--- src/rtl/uart_reg_pkg.sv ---
// Shared definitions for the UART register responder: opcodes and FSM states.
package uart_reg_pkg;

  localparam logic [7:0] OP_WR = 8'hAA;
  localparam logic [7:0] OP_RD = 8'hBB;

  typedef enum logic [2:0] {
    IDLE       = 3'd0,
    WR_ADDR    = 3'd1,
    WR_DATA    = 3'd2,
    RD_ADDR    = 3'd3,
    TX_SEND    = 3'd4,
    TX_WAIT_HI = 3'd5,
    TX_WAIT_LO = 3'd6
  } state_t;

endpackage

--- src/rtl/uart_reg_file.sv ---
// Register file: synchronous write, combinational read.
// Registers 0 and 1 have their own reset values and are exported live.
module uart_reg_file #(
  parameter int DATA_WIDTH = 8,
  parameter int ADDR_WIDTH = 3,
  parameter logic [DATA_WIDTH-1:0] REG0_RST = 8'h81,
  parameter logic [DATA_WIDTH-1:0] REG1_RST = 8'h20
) (
  input  logic                  CLK,
  input  logic                  RST,
  input  logic                  we,
  input  logic [ADDR_WIDTH-1:0] waddr,
  input  logic [DATA_WIDTH-1:0] wdata,
  input  logic [ADDR_WIDTH-1:0] raddr,
  output logic [DATA_WIDTH-1:0] rdata,
  output logic [DATA_WIDTH-1:0] reg0,
  output logic [DATA_WIDTH-1:0] reg1
);

  localparam int DEPTH = 1 << ADDR_WIDTH;

  logic [DATA_WIDTH-1:0] mem [DEPTH];

  // Storage: reset loads the per-register defaults, otherwise one write per cycle.
  always_ff @(posedge CLK) begin
    if (RST) begin
      for (int i = 0; i < DEPTH; i++) begin
        if (i == 0)      mem[i] <= REG0_RST;
        else if (i == 1) mem[i] <= REG1_RST;
        else             mem[i] <= '0;
      end
    end else if (we) begin
      mem[waddr] <= wdata;
    end
  end

  assign rdata = mem[raddr];
  assign reg0  = mem[0];
  assign reg1  = mem[1];

endmodule

--- src/rtl/uart_reg_responder.sv ---
// Command responder: parses write (AA,addr,data) and read (BB,addr) frames
// from the UART receive path and answers reads through the transmit path.
//
// Handshakes:
//   rx: rx_valid is a one-cycle strobe; rx_data is taken only in that cycle.
//       Bytes arriving while a reply is being sent are dropped.
//   tx: tx_valid is a one-cycle request raised only while tx_busy=0; the
//       transmitter acknowledges by raising tx_busy and finishes by dropping
//       it. tx_data is held from the request until the FSM is back in IDLE.
module uart_reg_responder
  import uart_reg_pkg::*;
#(
  parameter int DATA_WIDTH   = 8,
  parameter int ADDR_WIDTH   = 3,
  parameter logic [DATA_WIDTH-1:0] REG0_RST = 8'h81,
  parameter logic [DATA_WIDTH-1:0] REG1_RST = 8'h20,
  parameter int BUSY_TIMEOUT = 255
) (
  input  logic                  CLK,
  input  logic                  RST,
  input  logic [DATA_WIDTH-1:0] rx_data,
  input  logic                  rx_valid,
  output logic [DATA_WIDTH-1:0] tx_data,
  output logic                  tx_valid,
  input  logic                  tx_busy,
  output logic [DATA_WIDTH-1:0] cfg_0,
  output logic [DATA_WIDTH-1:0] cfg_1,
  output logic                  cmd_err,
  output logic [2:0]            fsm_state
);

  localparam int CNT_W = $clog2(BUSY_TIMEOUT + 1);
  localparam logic [CNT_W-1:0] CNT_MAX = CNT_W'(BUSY_TIMEOUT);

  state_t                state, next_state;
  logic [ADDR_WIDTH-1:0] addr_q;
  logic [DATA_WIDTH-1:0] tx_data_q;
  logic [CNT_W-1:0]      cnt;
  logic                  cmd_err_q;

  logic                  we;
  logic                  load_tx;
  logic                  err_set;
  logic                  cnt_clr;
  logic                  cnt_inc;
  logic [DATA_WIDTH-1:0] rf_rdata;

  uart_reg_file #(
    .DATA_WIDTH (DATA_WIDTH),
    .ADDR_WIDTH (ADDR_WIDTH),
    .REG0_RST   (REG0_RST),
    .REG1_RST   (REG1_RST)
  ) u_reg_file (
    .CLK   (CLK),
    .RST   (RST),
    .we    (we),
    .waddr (addr_q),
    .wdata (rx_data),
    .raddr (rx_data[ADDR_WIDTH-1:0]),
    .rdata (rf_rdata),
    .reg0  (cfg_0),
    .reg1  (cfg_1)
  );

  // State register.
  always_ff @(posedge CLK) begin
    if (RST) state <= IDLE;
    else     state <= next_state;
  end

  // Next-state and control decode. Upper address bits are ignored so
  // addresses wrap; the busy check in TX_WAIT_HI wins over the timeout.
  always_comb begin
    next_state = state;
    tx_valid   = 1'b0;
    we         = 1'b0;
    load_tx    = 1'b0;
    err_set    = 1'b0;
    cnt_clr    = 1'b0;
    cnt_inc    = 1'b0;
    case (state)
      IDLE: begin
        if (rx_valid) begin
          if (rx_data == DATA_WIDTH'(OP_WR))      next_state = WR_ADDR;
          else if (rx_data == DATA_WIDTH'(OP_RD)) next_state = RD_ADDR;
          else                                    err_set    = 1'b1;
        end
      end
      WR_ADDR: begin
        if (rx_valid) next_state = WR_DATA;
      end
      WR_DATA: begin
        if (rx_valid) begin
          we         = 1'b1;
          next_state = IDLE;
        end
      end
      RD_ADDR: begin
        if (rx_valid) begin
          load_tx    = 1'b1;
          next_state = TX_SEND;
        end
      end
      TX_SEND: begin
        if (!tx_busy) begin
          tx_valid   = 1'b1;
          cnt_clr    = 1'b1;
          next_state = TX_WAIT_HI;
        end
      end
      TX_WAIT_HI: begin
        if (tx_busy) begin
          next_state = TX_WAIT_LO;
        end else if (cnt == CNT_MAX) begin
          err_set    = 1'b1;
          next_state = IDLE;
        end else begin
          cnt_inc = 1'b1;
        end
      end
      TX_WAIT_LO: begin
        if (!tx_busy) next_state = IDLE;
      end
      default: next_state = IDLE;
    endcase
  end

  // Datapath registers: write address, reply byte, busy timeout, error pulse.
  always_ff @(posedge CLK) begin
    if (RST) begin
      addr_q    <= '0;
      tx_data_q <= '0;
      cnt       <= '0;
      cmd_err_q <= 1'b0;
    end else begin
      if (state == WR_ADDR && rx_valid) addr_q <= rx_data[ADDR_WIDTH-1:0];
      if (load_tx) tx_data_q <= rf_rdata;
      if (cnt_clr)      cnt <= '0;
      else if (cnt_inc) cnt <= cnt + CNT_W'(1);
      cmd_err_q <= err_set;
    end
  end

  assign tx_data   = tx_data_q;
  assign cmd_err   = cmd_err_q;
  assign fsm_state = state;

endmodule

--- config.mk ---
export PLATFORM = asap7
export DESIGN_NAME = uart_reg_responder
export DESIGN_NICKNAME = d
export VERILOG_FILES = /design/src/rtl/uart_reg_pkg.sv /design/src/rtl/uart_reg_file.sv /design/src/rtl/uart_reg_responder.sv
export SDC_FILE = /design/constraint.sdc
export NUM_CORES = 1
export LEC_CHECK = 0
export BUFFER_PORTS_ARGS = -buffer_cell BUFx2_ASAP7_75t_R
export CORE_ASPECT_RATIO = 1.5
export CORE_UTILIZATION = 64
export CORNER = BC
export CTS_CLUSTER_DIAMETER = 15
export DETAILED_ROUTE_END_ITERATION = 6
export PLACE_DENSITY = 0.87
export SYNTH_ARGS = -nofsm -noshare
export SYNTH_HDL_FRONTEND = slang
export SYNTH_HIERARCHICAL = 1
export SYNTH_MINIMUM_KEEP_SIZE = 0
export SYNTH_SLANG_ARGS = --single-unit
--- constraint.sdc ---
# times in ps, capacitances in fF
create_clock -name CLK -period 436 [get_ports CLK]
set_input_delay 87.2 -clock CLK [delete_from_list [all_inputs] [get_ports CLK]]
set_output_delay 87.2 -clock CLK [all_outputs]
set_load 2 [all_outputs]
---- After elaboration in Yosys (flattened, before gate mapping) ----
Memories as Yosys holds them, arrays and structs flattened. A register that Yosys moved wholly into a read port is not among the register bits.
Index checks and enable logic that the tools add are counted.
word-level totals
  register bits after elaboration ......... 15
  memory bits (writable) .................. 64
  input bits .............................. 12
  output and inout port bits .............. 29
  logic and storage cells ................. 61
  memories ................................ 1
cells by class
  $add $sub $neg .......................... 1
  equal/unequal tests ..................... 17
  multiplexer cells ....................... 33
  reductions and logical operators ........ 5
memories
  memory          depth  width  rd ports  clocked after Yosys merged registers in  write ports  RTL line             RTL
  u_reg_file.mem  8      8      3         1                                        8            uart_reg_file.sv:22  logic [DATA_WIDTH-1:0] mem [DEPTH];
operators with widths
  cell                                                              count
  3-bit two-way mux                                                 11
  8-bit == test (second input constant)                             3
  3-bit case mux with 7 select lines                                1
  1-bit two-way mux                                                 19
  2-bit inequality test (second input constant)                     6
  3-bit == test (second input constant)                             3
  8-bit by 1-bit adder with 8-bit output (second input constant)    1
  8-bit two-way mux                                                 1
  8-bit AND reduction                                               1
  8-bit OR reduction                                                1
  3-bit by 2-bit == test with 1-bit output (second input constant)  2
  3-bit inequality test (second input constant)                     2
  3-bit by 1-bit == test with 1-bit output (second input constant)  1
  3-bit zero test                                                   1
  1-bit case mux with 2 select lines                                1
  2-bit OR reduction                                                1
  1-bit logical AND                                                 1

---- Logic depth before layout (Yosys ltp) ----
Gate-level depths: netlist (run 1).
  word-level depth ........................ 7
  depth in mapped cells ................... 9
  mapped depth without buffers ............ 6

---- Hierarchy ----
The synthesis (run 1) kept the hierarchy.
modules (own cells, without submodules)
  module              instances  cells each  area an instance (um^2)  sequential area each (um^2)
  uart_reg_file       1          341         47.575                   18.662
  uart_reg_responder  1          133         16.957                   6.707

---- Worst setup path before layout (run 1) ----
OpenSTA, ideal clock, no wires.
  kind .................................... in2reg
  from .................................... in rx_valid
  to ...................................... mem u_reg_file.mem[2][5]
  library setup time ...................... 15.0 ps
  data arrival time ....................... 226.6 ps
  data required time ...................... 421.0 ps
  path slack .............................. 194.4 ps
  stages on the path ...................... 7
  buffers on the path ..................... 2
  cells stage by stage .................... AND4x2 -> INVx1 -> OR5x1 -> BUFx3 -> BUFx6f -> OAI21x1 -> OA21x2
RTL lines
  element      RTL line                  RTL
  from (decl)  uart_reg_responder.sv:22  input logic rx_valid,
  to (decl)    uart_reg_file.sv:22

==> results.json, run 1 <==
{
  "startpoint": "fsm_state[1]",
  "grt_overflow_total": 0,
  "worst_ep_required_time_ps": 476,
  "die-area_sq_um": 145.8,
  "dieWidth_microns": 10.20,
  "rsz0062_at_grt": "no",
  "clk_pin_slew_worst_paths_ps": 20,
  "fillers": 498,
  "htreeDepth": 3,
  "multi_input_area_sq_um": 32.78,
  "drive_gt1_share_pct": 33.47,
  "syn_to_final_growth_pct": 7.501,
  "cts_setup_buffers": 0,
  "rr_startpoint": "fsm_state[1]",
  "outcome": "finished, final reports clean",
  "ios": 41,
  "final_area_sq_um": 69.37,
  "cts_resized": 0,
  "grt_pass1_wl_microns": 1900,
  "place_congestion": 0.5344,
  "synth_area_sq_um": 64.53,
  "grt_pass1_vias": 4007,
  "drc": 0,
  "post_dp_cell_area_sq_um": 66.69,
  "numCtsBuffers": 9,
  "fin_crit_ps": 266.7,
  "drv_cap": 0,
  "syn_inst": 474,
  "holdWs_ps": 46.79,
  "nets": 506,
  "rows": 45,
  "core-area_sq_um": 99.07,
  "ys_warn_count": 33,
  "crit_chain": "INVx6 -> AND4x2 -> INVx1 -> OR5x1 -> NAND3x1 -> OA21x2",
  "min_from": "u_reg_file/mem[0][1]",
  "seq_area_sq_um": 25.37,
  "ctsHoldBuffers": 0,
  "grt_max_degree": 31,
  "grt_use_total_pct": 10.26,
  "antenna_cells": 0,
  "dp_slack_ps": 141.4,
  "syn_nets": 486,
  "crit_family": "simple AND/OR/NAND/NOR gates",
  "arrival_ps": 307,
  "port_buffers": 40,
  "fp.dieH_microns": 14.30,
  "wire_per_inst_microns": 2.058,
  "max_freq_mhz": 3750,
  "hold_violations": 0,
  "cp.buffers_inverters": 2,
  "drv_slew": 0,
  "slowest_stage": "OR5x1",
  "clock-sinks": 87,
  "setup_violations": 0,
  "synth_cell_types": 34,
  "dp_hpwl_microns": 858.2,
  "cp_max_fo": 16,
  "cpPeakStageDelay_ps": 76,
  "clock_skew_ps": 3.373,
  "clk_latency_ps": 48,
  "synth_area_per_cell_sq_um": 0.1361,
  "startpoint_type": "flop",
  "vias": 4384,
  "fin_crit_sh_pct": 61.16,
  "slew_headroom_pct": 58.92,
  "mostFrequentLayoutCell": "DFFHQNx1",
  "power_uw": 660.1,
  "synth-seq-cells": 87,
  "detail-route-antenna-nets": 0,
  "ys.flop_type": "DFFHQNx1",
  "root_buffer": "BUFx4",
  "worst_slack_ps": 169.3,
  "via_per_inst": 7.443,
  "start_util_pct": 65.14,
  "synthArstFlopShare_pct": 0,
  "min_path_type": "flop to flop",
  "worstMarginPinSlew_ps": 131.4,
  "leakage_uw": 0.04478,
  "ys_seq_area_share_pct": 39.31,
  "layout_common_cells": "87 x DFFHQNx1, 55 x INVx1, 52 x NAND2x1",
  "ir_drop_uv": 2507,
  "powerDensity_nw_per_um2": 9516,
  "drt_wl_total_microns": 1212,
  "tritoncts": "built",
  "worstSetupPathType": "flop to flop",
  "setup_tns_ps": 0,
  "end_kind": "flop",
  "drt_iter0_markers": 114,
  "first_pass_iters": 4,
  "cts_buffer_depth": 2
}
## per-stage QoR
step | instances | util [%]
6_report | 589 | 70.02
2_1_floorplan | 474 | -
3_3_place_gp | 573 | 67.31
3_5_place_dp | 573 | 67.31
4_1_cts | 589 | 70.02
5_1_grt | 589 | 70.02
## worst paths after layout
check	slack, ps	end	depth (start not counted)
worst max-delay path	169	u_reg_file/mem[0][0]	6
worst min-delay path	47	u_reg_file/mem[0][1]	2
worst max register to register	169	u_reg_file/mem[0][0]	6
worst min register to register	47	u_reg_file/mem[0][1]	2
## synth_stat cells, types with 2 or more instances
cell type | n | area, sq um
NOR2x1 | 7 | 0.6124
INVx1 | 55 | 2.406
AO21x1 | 35 | 3.062
DFFHQNx1 | 87 | 25.37
OA211x2 | 50 | 5.832
XOR2x2 | 2 | 0.3208
OR4x1 | 12 | 1.225
AND5x2 | 4 | 1.166
OAI21x1 | 32 | 3.732
AND2x2 | 3 | 0.2624
NAND2x1 | 52 | 4.549
NAND3x1 | 2 | 0.3208
AND3x1 | 5 | 0.4374
NOR3x1 | 31 | 4.972
BUFx2 | 11 | 0.8019
OR3x2 | 4 | 0.4082
BUFx3 | 9 | 0.7873
OR5x1 | 6 | 0.6998
OA21x2 | 36 | 3.674
OR3x1 | 4 | 0.3499
BUFx6f | 14 | 2.041
## cell type report
class | instances | area share [%]
multi-input cells | 294 | 47.25
flip-flops and latches | 87 | 36.57
repair buffers | 44 | 4.708
inverters | 58 | 3.825
well taps | 90 | 3.783
clock buffers | 15 | 3.762
clock inverters | 1 | 0.1051
## worst reg2reg max path, delay by kind of cell, from the launching register on
family | cells | stage delay (ps)
compound gates | 1 | 20
buf+inv | 2 | 29
flops | 1 | 63
simple gates | 3 | 148
## routing by layer
layer | wire length (microns) | part of all wire [%] | track usage (%)
M4 | 98 | 8.1 | 2.614
M7 | 0 | 0 | 0
M5 | 29 | 2.4 | 2.913
M6 | 0 | 0 | 0
M3 | 671 | 55 | 22.68
M2 | 413 | 34 | 21.13
## power by group
group | leakage [uW] | internal [uW] | switching [uW]
Clock | 0.00242 | 163 | 106
Combinational | 0.0281 | 31.3 | 44.3
Sequential | 0.0142 | 309 | 6.93
Total | 0.0448 | 503 | 157
## state kept, by name, summed over array words and instances (netlist names)
register / cells
u_reg_file/mem: 64
tx_data: 8
fsm_state: 3
cnt: 8
addr_q: 3
cmd_err: 1
## kinds of logic after synthesis
logic type / count (synthesis) / share of synthesized area [%]
xor+xnor: 2 / 0.4971
simple gates: 136 / 24.24
buf+inv: 93 / 9.896
compound gates: 156 / 26.05
flops: 87 / 39.31
Note: power is estimated with default switching activity, not from simulation.
==> run 2: changes to the inputs <==
--- a/config.mk
+++ b/config.mk
@@ -7,11 +7,11 @@
 export LEC_CHECK = 0
 export BUFFER_PORTS_ARGS = -buffer_cell BUFx2_ASAP7_75t_R
 export CORE_ASPECT_RATIO = 1.5
-export CORE_UTILIZATION = 64
+export CORE_UTILIZATION = 54
 export CORNER = BC
 export CTS_CLUSTER_DIAMETER = 15
 export DETAILED_ROUTE_END_ITERATION = 6
-export PLACE_DENSITY = 0.87
+export PLACE_DENSITY = 0.79
 export SYNTH_ARGS = -nofsm -noshare
 export SYNTH_HDL_FRONTEND = slang
 export SYNTH_HIERARCHICAL = 1
==> constraint.sdc (replaced) <==
# times in ps, capacitances in fF
create_clock -name CLK -period 220 [get_ports CLK]
set_input_delay 44 -clock CLK [delete_from_list [all_inputs] [get_ports CLK]]
set_output_delay 44 -clock CLK [all_outputs]
set_load 2 [all_outputs]
==> results.json, run 2 (same netlist as run 1, synthesis figures left out) <==
{
  "cp_max_fo": 7,
  "largest-register": "u_reg_file/mem",
  "tritoncts": "built",
  "hold_violations": 0,
  "start_util_pct": 55.08,
  "final_area_sq_um": 70.95,
  "layoutNonFillerInstCount": 613,
  "clk_pin_slew_worst_paths_ps": 20,
  "grt_pass1_vias": 4148,
  "layout_common_cells": "86 x DFFHQNx1, 55 x INVx1, 52 x NAND2x1",
  "drv_cap": 0,
  "dieWidth_microns": 10.93,
  "post_dp_cell_area_sq_um": 68.53,
  "worst_slack_ps": 6.401,
  "ios": 41,
  "holdWs_ps": 21.65,
  "max_freq_mhz": 4682,
  "grt_use_total_pct": 9.020,
  "mostFrequentLayoutCell": "DFFHQNx1",
  "startpoint_type": "flop",
  "dp_hpwl_microns": 929.4,
  "nets": 522,
  "powerDensity_nw_per_um2": 17710,
  "first_pass_iters": 3,
  "grt_pass1_wl_microns": 1933,
  "end_kind": "primary output",
  "drt_wl_total_microns": 1223,
  "fin_crit_ps": 213.6,
  "arrival_ps": 170,
  "min_path_type": "input port to flop",
  "syn_to_final_growth_pct": 9.941,
  "grt_max_degree": 32,
  "vias": 4346,
  "port_buffers": 40,
  "clk_latency_ps": 47,
  "setup_violations": 0,
  "fillers": 588,
  "clock-sinks": 87,
  "drv_slew": 0,
  "dp_slack_ps": 11.37,
  "leakage_uw": 0.04698,
  "fin_crit_sh_pct": 97.09,
  "fp.dieH_microns": 15.39,
  "rows": 49,
  "via_per_inst": 7.090,
  "largest_reg_flops": 64,
  "outcome": "finished, final reports clean",
  "setup_tns_ps": 0,
  "wire_per_inst_microns": 1.995,
  "die-area_sq_um": 168.1,
  "worst_ep_required_time_ps": 176,
  "worstMarginPinSlew_ps": 108.3,
  "worstSetupPathType": "flop to primary output",
  "slew_headroom_pct": 66.15,
  "dpl.cell_count": 596,
  "drc": 0,
  "grt_overflow_total": 0,
  "root_buffer": "BUFx4",
  "drive_gt1_share_pct": 35.73,
  "htreeDepth": 3,
  "clock_skew_ps": 2.894,
  "ctsHoldBuffers": 0,
  "numCtsBuffers": 9,
  "place_congestion": 0.5643,
  "ir_drop_uv": 5879,
  "core-area_sq_um": 117.2,
  "detail-route-antenna-nets": 0,
  "rsz0062_at_grt": "no",
  "drt_iter0_markers": 58,
  "cts_buffer_depth": 2,
  "antenna_cells": 0
}
-- run 2: worst paths after layout --
path / end / slack (ps) / startpoint / cells past startpoint
worst max register to register: u_reg_file/mem[0][1] / 11 / fsm_state[1] / 7
worst min register to register: u_reg_file/mem[0][0] / 46 / u_reg_file/mem[0][0] / 2
worst max-delay path: tx_valid / 6 / fsm_state[1] / 3
worst min-delay path: u_reg_file/mem[0][6] / 22 / rx_data[6] / 2
-- run 2: area by class of cell --
class	count	area (sq um)	area share [%]
Clock buffer	16	2.318	3.268
Inverter	58	2.654	3.740
Multi-Input combinational cell	294	32.78	46.20
Sequential cell	87	25.38	35.78
Tap cell	98	2.858	4.028
Timing Repair Buffer	60	4.957	6.987
-- run 2: per-layer routing --
| layer | vias to the layer above | part of all wire [%] | wire [microns] | GRT usage (%) |
|---|---|---|---|---|
| M7 | - | 0 | 0 | 0 |
| M5 | 0 | 2.7 | 33 | 2.566 |
| M3 | 195 | 56 | 679 | 21.28 |
| M2 | 2400 | 35 | 430 | 17.09 |
| M6 | 0 | 0 | 0 | 0 |
| M1 | 1721 | - | - | - |
| M4 | 30 | 6.4 | 78 | 2.380 |
-- run 2: power breakdown --
group          internal (uW)  switching [uW]
Combinational           67.5            93.5
Sequential               613            8.93
Clock                    272             202
-- run 2: critical path: stages (launching register included) --
cell	delay, ps
DFFHQNx2	51
BUFx3	21
AND4x1	30
BUFx2	19
-- run 2: per-stage QoR --
| stage | power [uW] | utilization, % |
|---|---|---|
| after floorplan | 769.3 | - |
| after global placement | 803.4 | 58.49 |
| after detailed placement | 805.1 | 58.49 |
| after CTS | 1255 | 60.54 |
| after global routing | 1278 | 60.55 |
| final | 1256 | 60.55 |
-- run 2: what timing repair did --
| item | 4_1_cts | 5_1_grt |
|---|---|---|
| setup endpoints to repair | 1 | 1 |
| setup buffers | 1 | 0 |
| resized for setup | 0 | 1 |
| gates cloned | 0 | 0 |
==> run 3: changes to the inputs <==
--- a/config.mk
+++ b/config.mk
@@ -12,6 +12,7 @@
 export CTS_CLUSTER_DIAMETER = 15
 export DETAILED_ROUTE_END_ITERATION = 6
 export PLACE_DENSITY = 0.79
+export RECOVER_POWER = 100
 export SYNTH_ARGS = -nofsm -noshare
 export SYNTH_HDL_FRONTEND = slang
 export SYNTH_HIERARCHICAL = 1
==> results.json, run 3 (same netlist as run 1, synthesis figures left out) <==
{
  "outcome": "finished, final reports clean",
  "rr_startpoint": "fsm_state[1]",
  "die-area_sq_um": 168.1,
  "mostFrequentLayoutCell": "DFFHQNx1",
  "max_freq_mhz": 4640,
  "port_buffers": 40,
  "htreeDepth": 3,
  "arrival_ps": 172,
  "startpoint_type": "flop",
  "clock_skew_ps": 3.204,
  "drc": 0,
  "fin_crit_ps": 215.5,
  "clk_pin_slew_worst_paths_ps": 20,
  "power_uw": 1255,
  "grt_use_total_pct": 9.020,
  "rsz0062_at_grt": "no",
  "first_pass_iters": 3,
  "detail-route-antenna-nets": 0,
  "final_area_sq_um": 70.70,
  "ios": 41,
  "powerDensity_nw_per_um2": 17750,
  "rows": 49,
  "worst_ep_required_time_ps": 176,
  "drt_iter0_markers": 57,
  "p_int_uw": 951.2,
  "cp.buffers_inverters": 3,
  "nets": 522,
  "wire_per_inst_microns": 1.995,
  "clk_latency_ps": 47,
  "grt_max_degree": 32,
  "leakage_uw": 0.04637,
  "crit_top_cell": "BUFx2",
  "min_from": "rx_data[6]",
  "root_buffer": "BUFx4",
  "ir_drop_uv": 5916,
  "syn_to_final_growth_pct": 9.557,
  "drv_cap": 0,
  "r2r-end": "u_reg_file/mem[0][1]",
  "largest_reg_flops": 64,
  "drv_slew": 0,
  "startpoint": "fsm_state[2]",
  "crit_chain": "BUFx2 -> INVx2 -> AND4x1 -> BUFx2",
  "power_frac_seq_pct": 49.4,
  "post_dp_cell_area_sq_um": 68.53,
  "holdWs_ps": 21.28,
  "setup_tns_ps": 0,
  "core-area_sq_um": 117.2,
  "cts_buffer_depth": 2,
  "switching_power_uw": 304.0,
  "dieWidth_microns": 10.93,
  "grt_pass1_vias": 4148,
  "end_kind": "primary output",
  "whs_path_depth": 2,
  "min_to": "u_reg_file/mem[6][6]",
  "via_per_inst": 7.090,
  "antenna_cells": 0,
  "fin_crit_sh_pct": 97.96,
  "grt_pass1_wl_microns": 1933,
  "swShare_pct": 24.22,
  "tritoncts": "built",
  "layout_common_cells": "86 x DFFHQNx1, 56 x INVx1, 52 x NAND2x1",
  "min_path_type": "input port to flop",
  "worstSetupPathType": "flop to primary output",
  "place_congestion": 0.5643,
  "largest-register": "u_reg_file/mem",
  "r2r_cells": 7,
  "setup_violations": 0,
  "drive_gt1_share_pct": 35.34,
  "r2r_slack_ps": 6,
  "slowest_stage": "DFFHQNx1",
  "hold_violations": 0,
  "grt_overflow_total": 0,
  "fp.dieH_microns": 15.39,
  "worstMarginPinSlew_ps": 105.5,
  "dp_hpwl_microns": 929.4,
  "numCtsBuffers": 9,
  "vias": 4346,
  "slew_headroom_pct": 67.05,
  "start_util_pct": 55.08,
  "clock-sinks": 87,
  "cp_max_fo": 6,
  "combPwrFrac_pct": 12.8,
  "cpPeakStageDelay_ps": 40,
  "clock_power_share_pct": 37.8,
  "crit_family": "buffers and inverters",
  "drt_wl_total_microns": 1223
}
[run 3: area by class of cell]
cell class	instances	area, sq um
Tap cell	98	2.858
Clock buffer	16	2.318
Fill cell	594	46.47
Inverter	58	2.581
Timing Repair Buffer	60	4.797
Multi-Input combinational cell	294	32.76
Sequential cell	87	25.38
[run 3: worst register-to-register path, stage delays in order (launching register included)]
cell	delay, ps
DFFHQNx2	45
INVx1	19
AND4x2	31
INVx1	11
OR5x1	47
BUFx6f	25
OAI21x1	11
OA21x2	18
[run 3: worst max-delay path by stage]
stage                           endpoint  slack (ps)  cells after the start
finish                          tx_valid           4                      4
global route                    tx_valid         0.6                      4
CTS                             tx_valid           2                      3
detailed placement  u_reg_file/mem[0][1]          11                      7
global placement    u_reg_file/mem[0][1]          14                      7
floorplan           u_reg_file/mem[2][5]           5                      8
[run 3: routing by layer]
| metal | wire [microns] | share of wire [%] | global-route usage, % |
|---|---|---|---|
| M3 | 679 | 56 | 21.28 |
| M2 | 434 | 35 | 17.09 |
| M7 | 0 | 0 | 0 |
| M5 | 34 | 2.8 | 2.566 |
| M6 | 0 | 0 | 0 |
| M4 | 75 | 6.1 | 2.380 |
[run 3: power groups by stage]
stage / combinational [uW] / clock (uW) / sequential (uW)
3_5_place_dp: 160 / 0 / 645
3_3_place_gp: 158 / 0 / 645
6_report: 160 / 475 / 620
4_1_cts: 160 / 473 / 622
2_1_floorplan: 127 / 0 / 643
5_1_grt: 167 / 488 / 621
[run 3: metrics by stage]
| step | utilization [%] | worst slack, ps | cells |
|---|---|---|---|
| after floorplan | - | 5.234 | 474 |
| after global placement | 58.49 | 14.36 | 596 |
| after detailed placement | 58.49 | 11.37 | 596 |
| after CTS | 60.54 | 1.542 | 613 |
| after global routing | 60.34 | 0.6496 | 613 |
| final | 60.34 | 4.481 | 613 |
[run 3: timing repair]
item	4_1_cts	5_1_grt
setup endpoints to repair	1	1
hold buffers	0	0
gates resized for setup	0	1
setup buffers	1	0
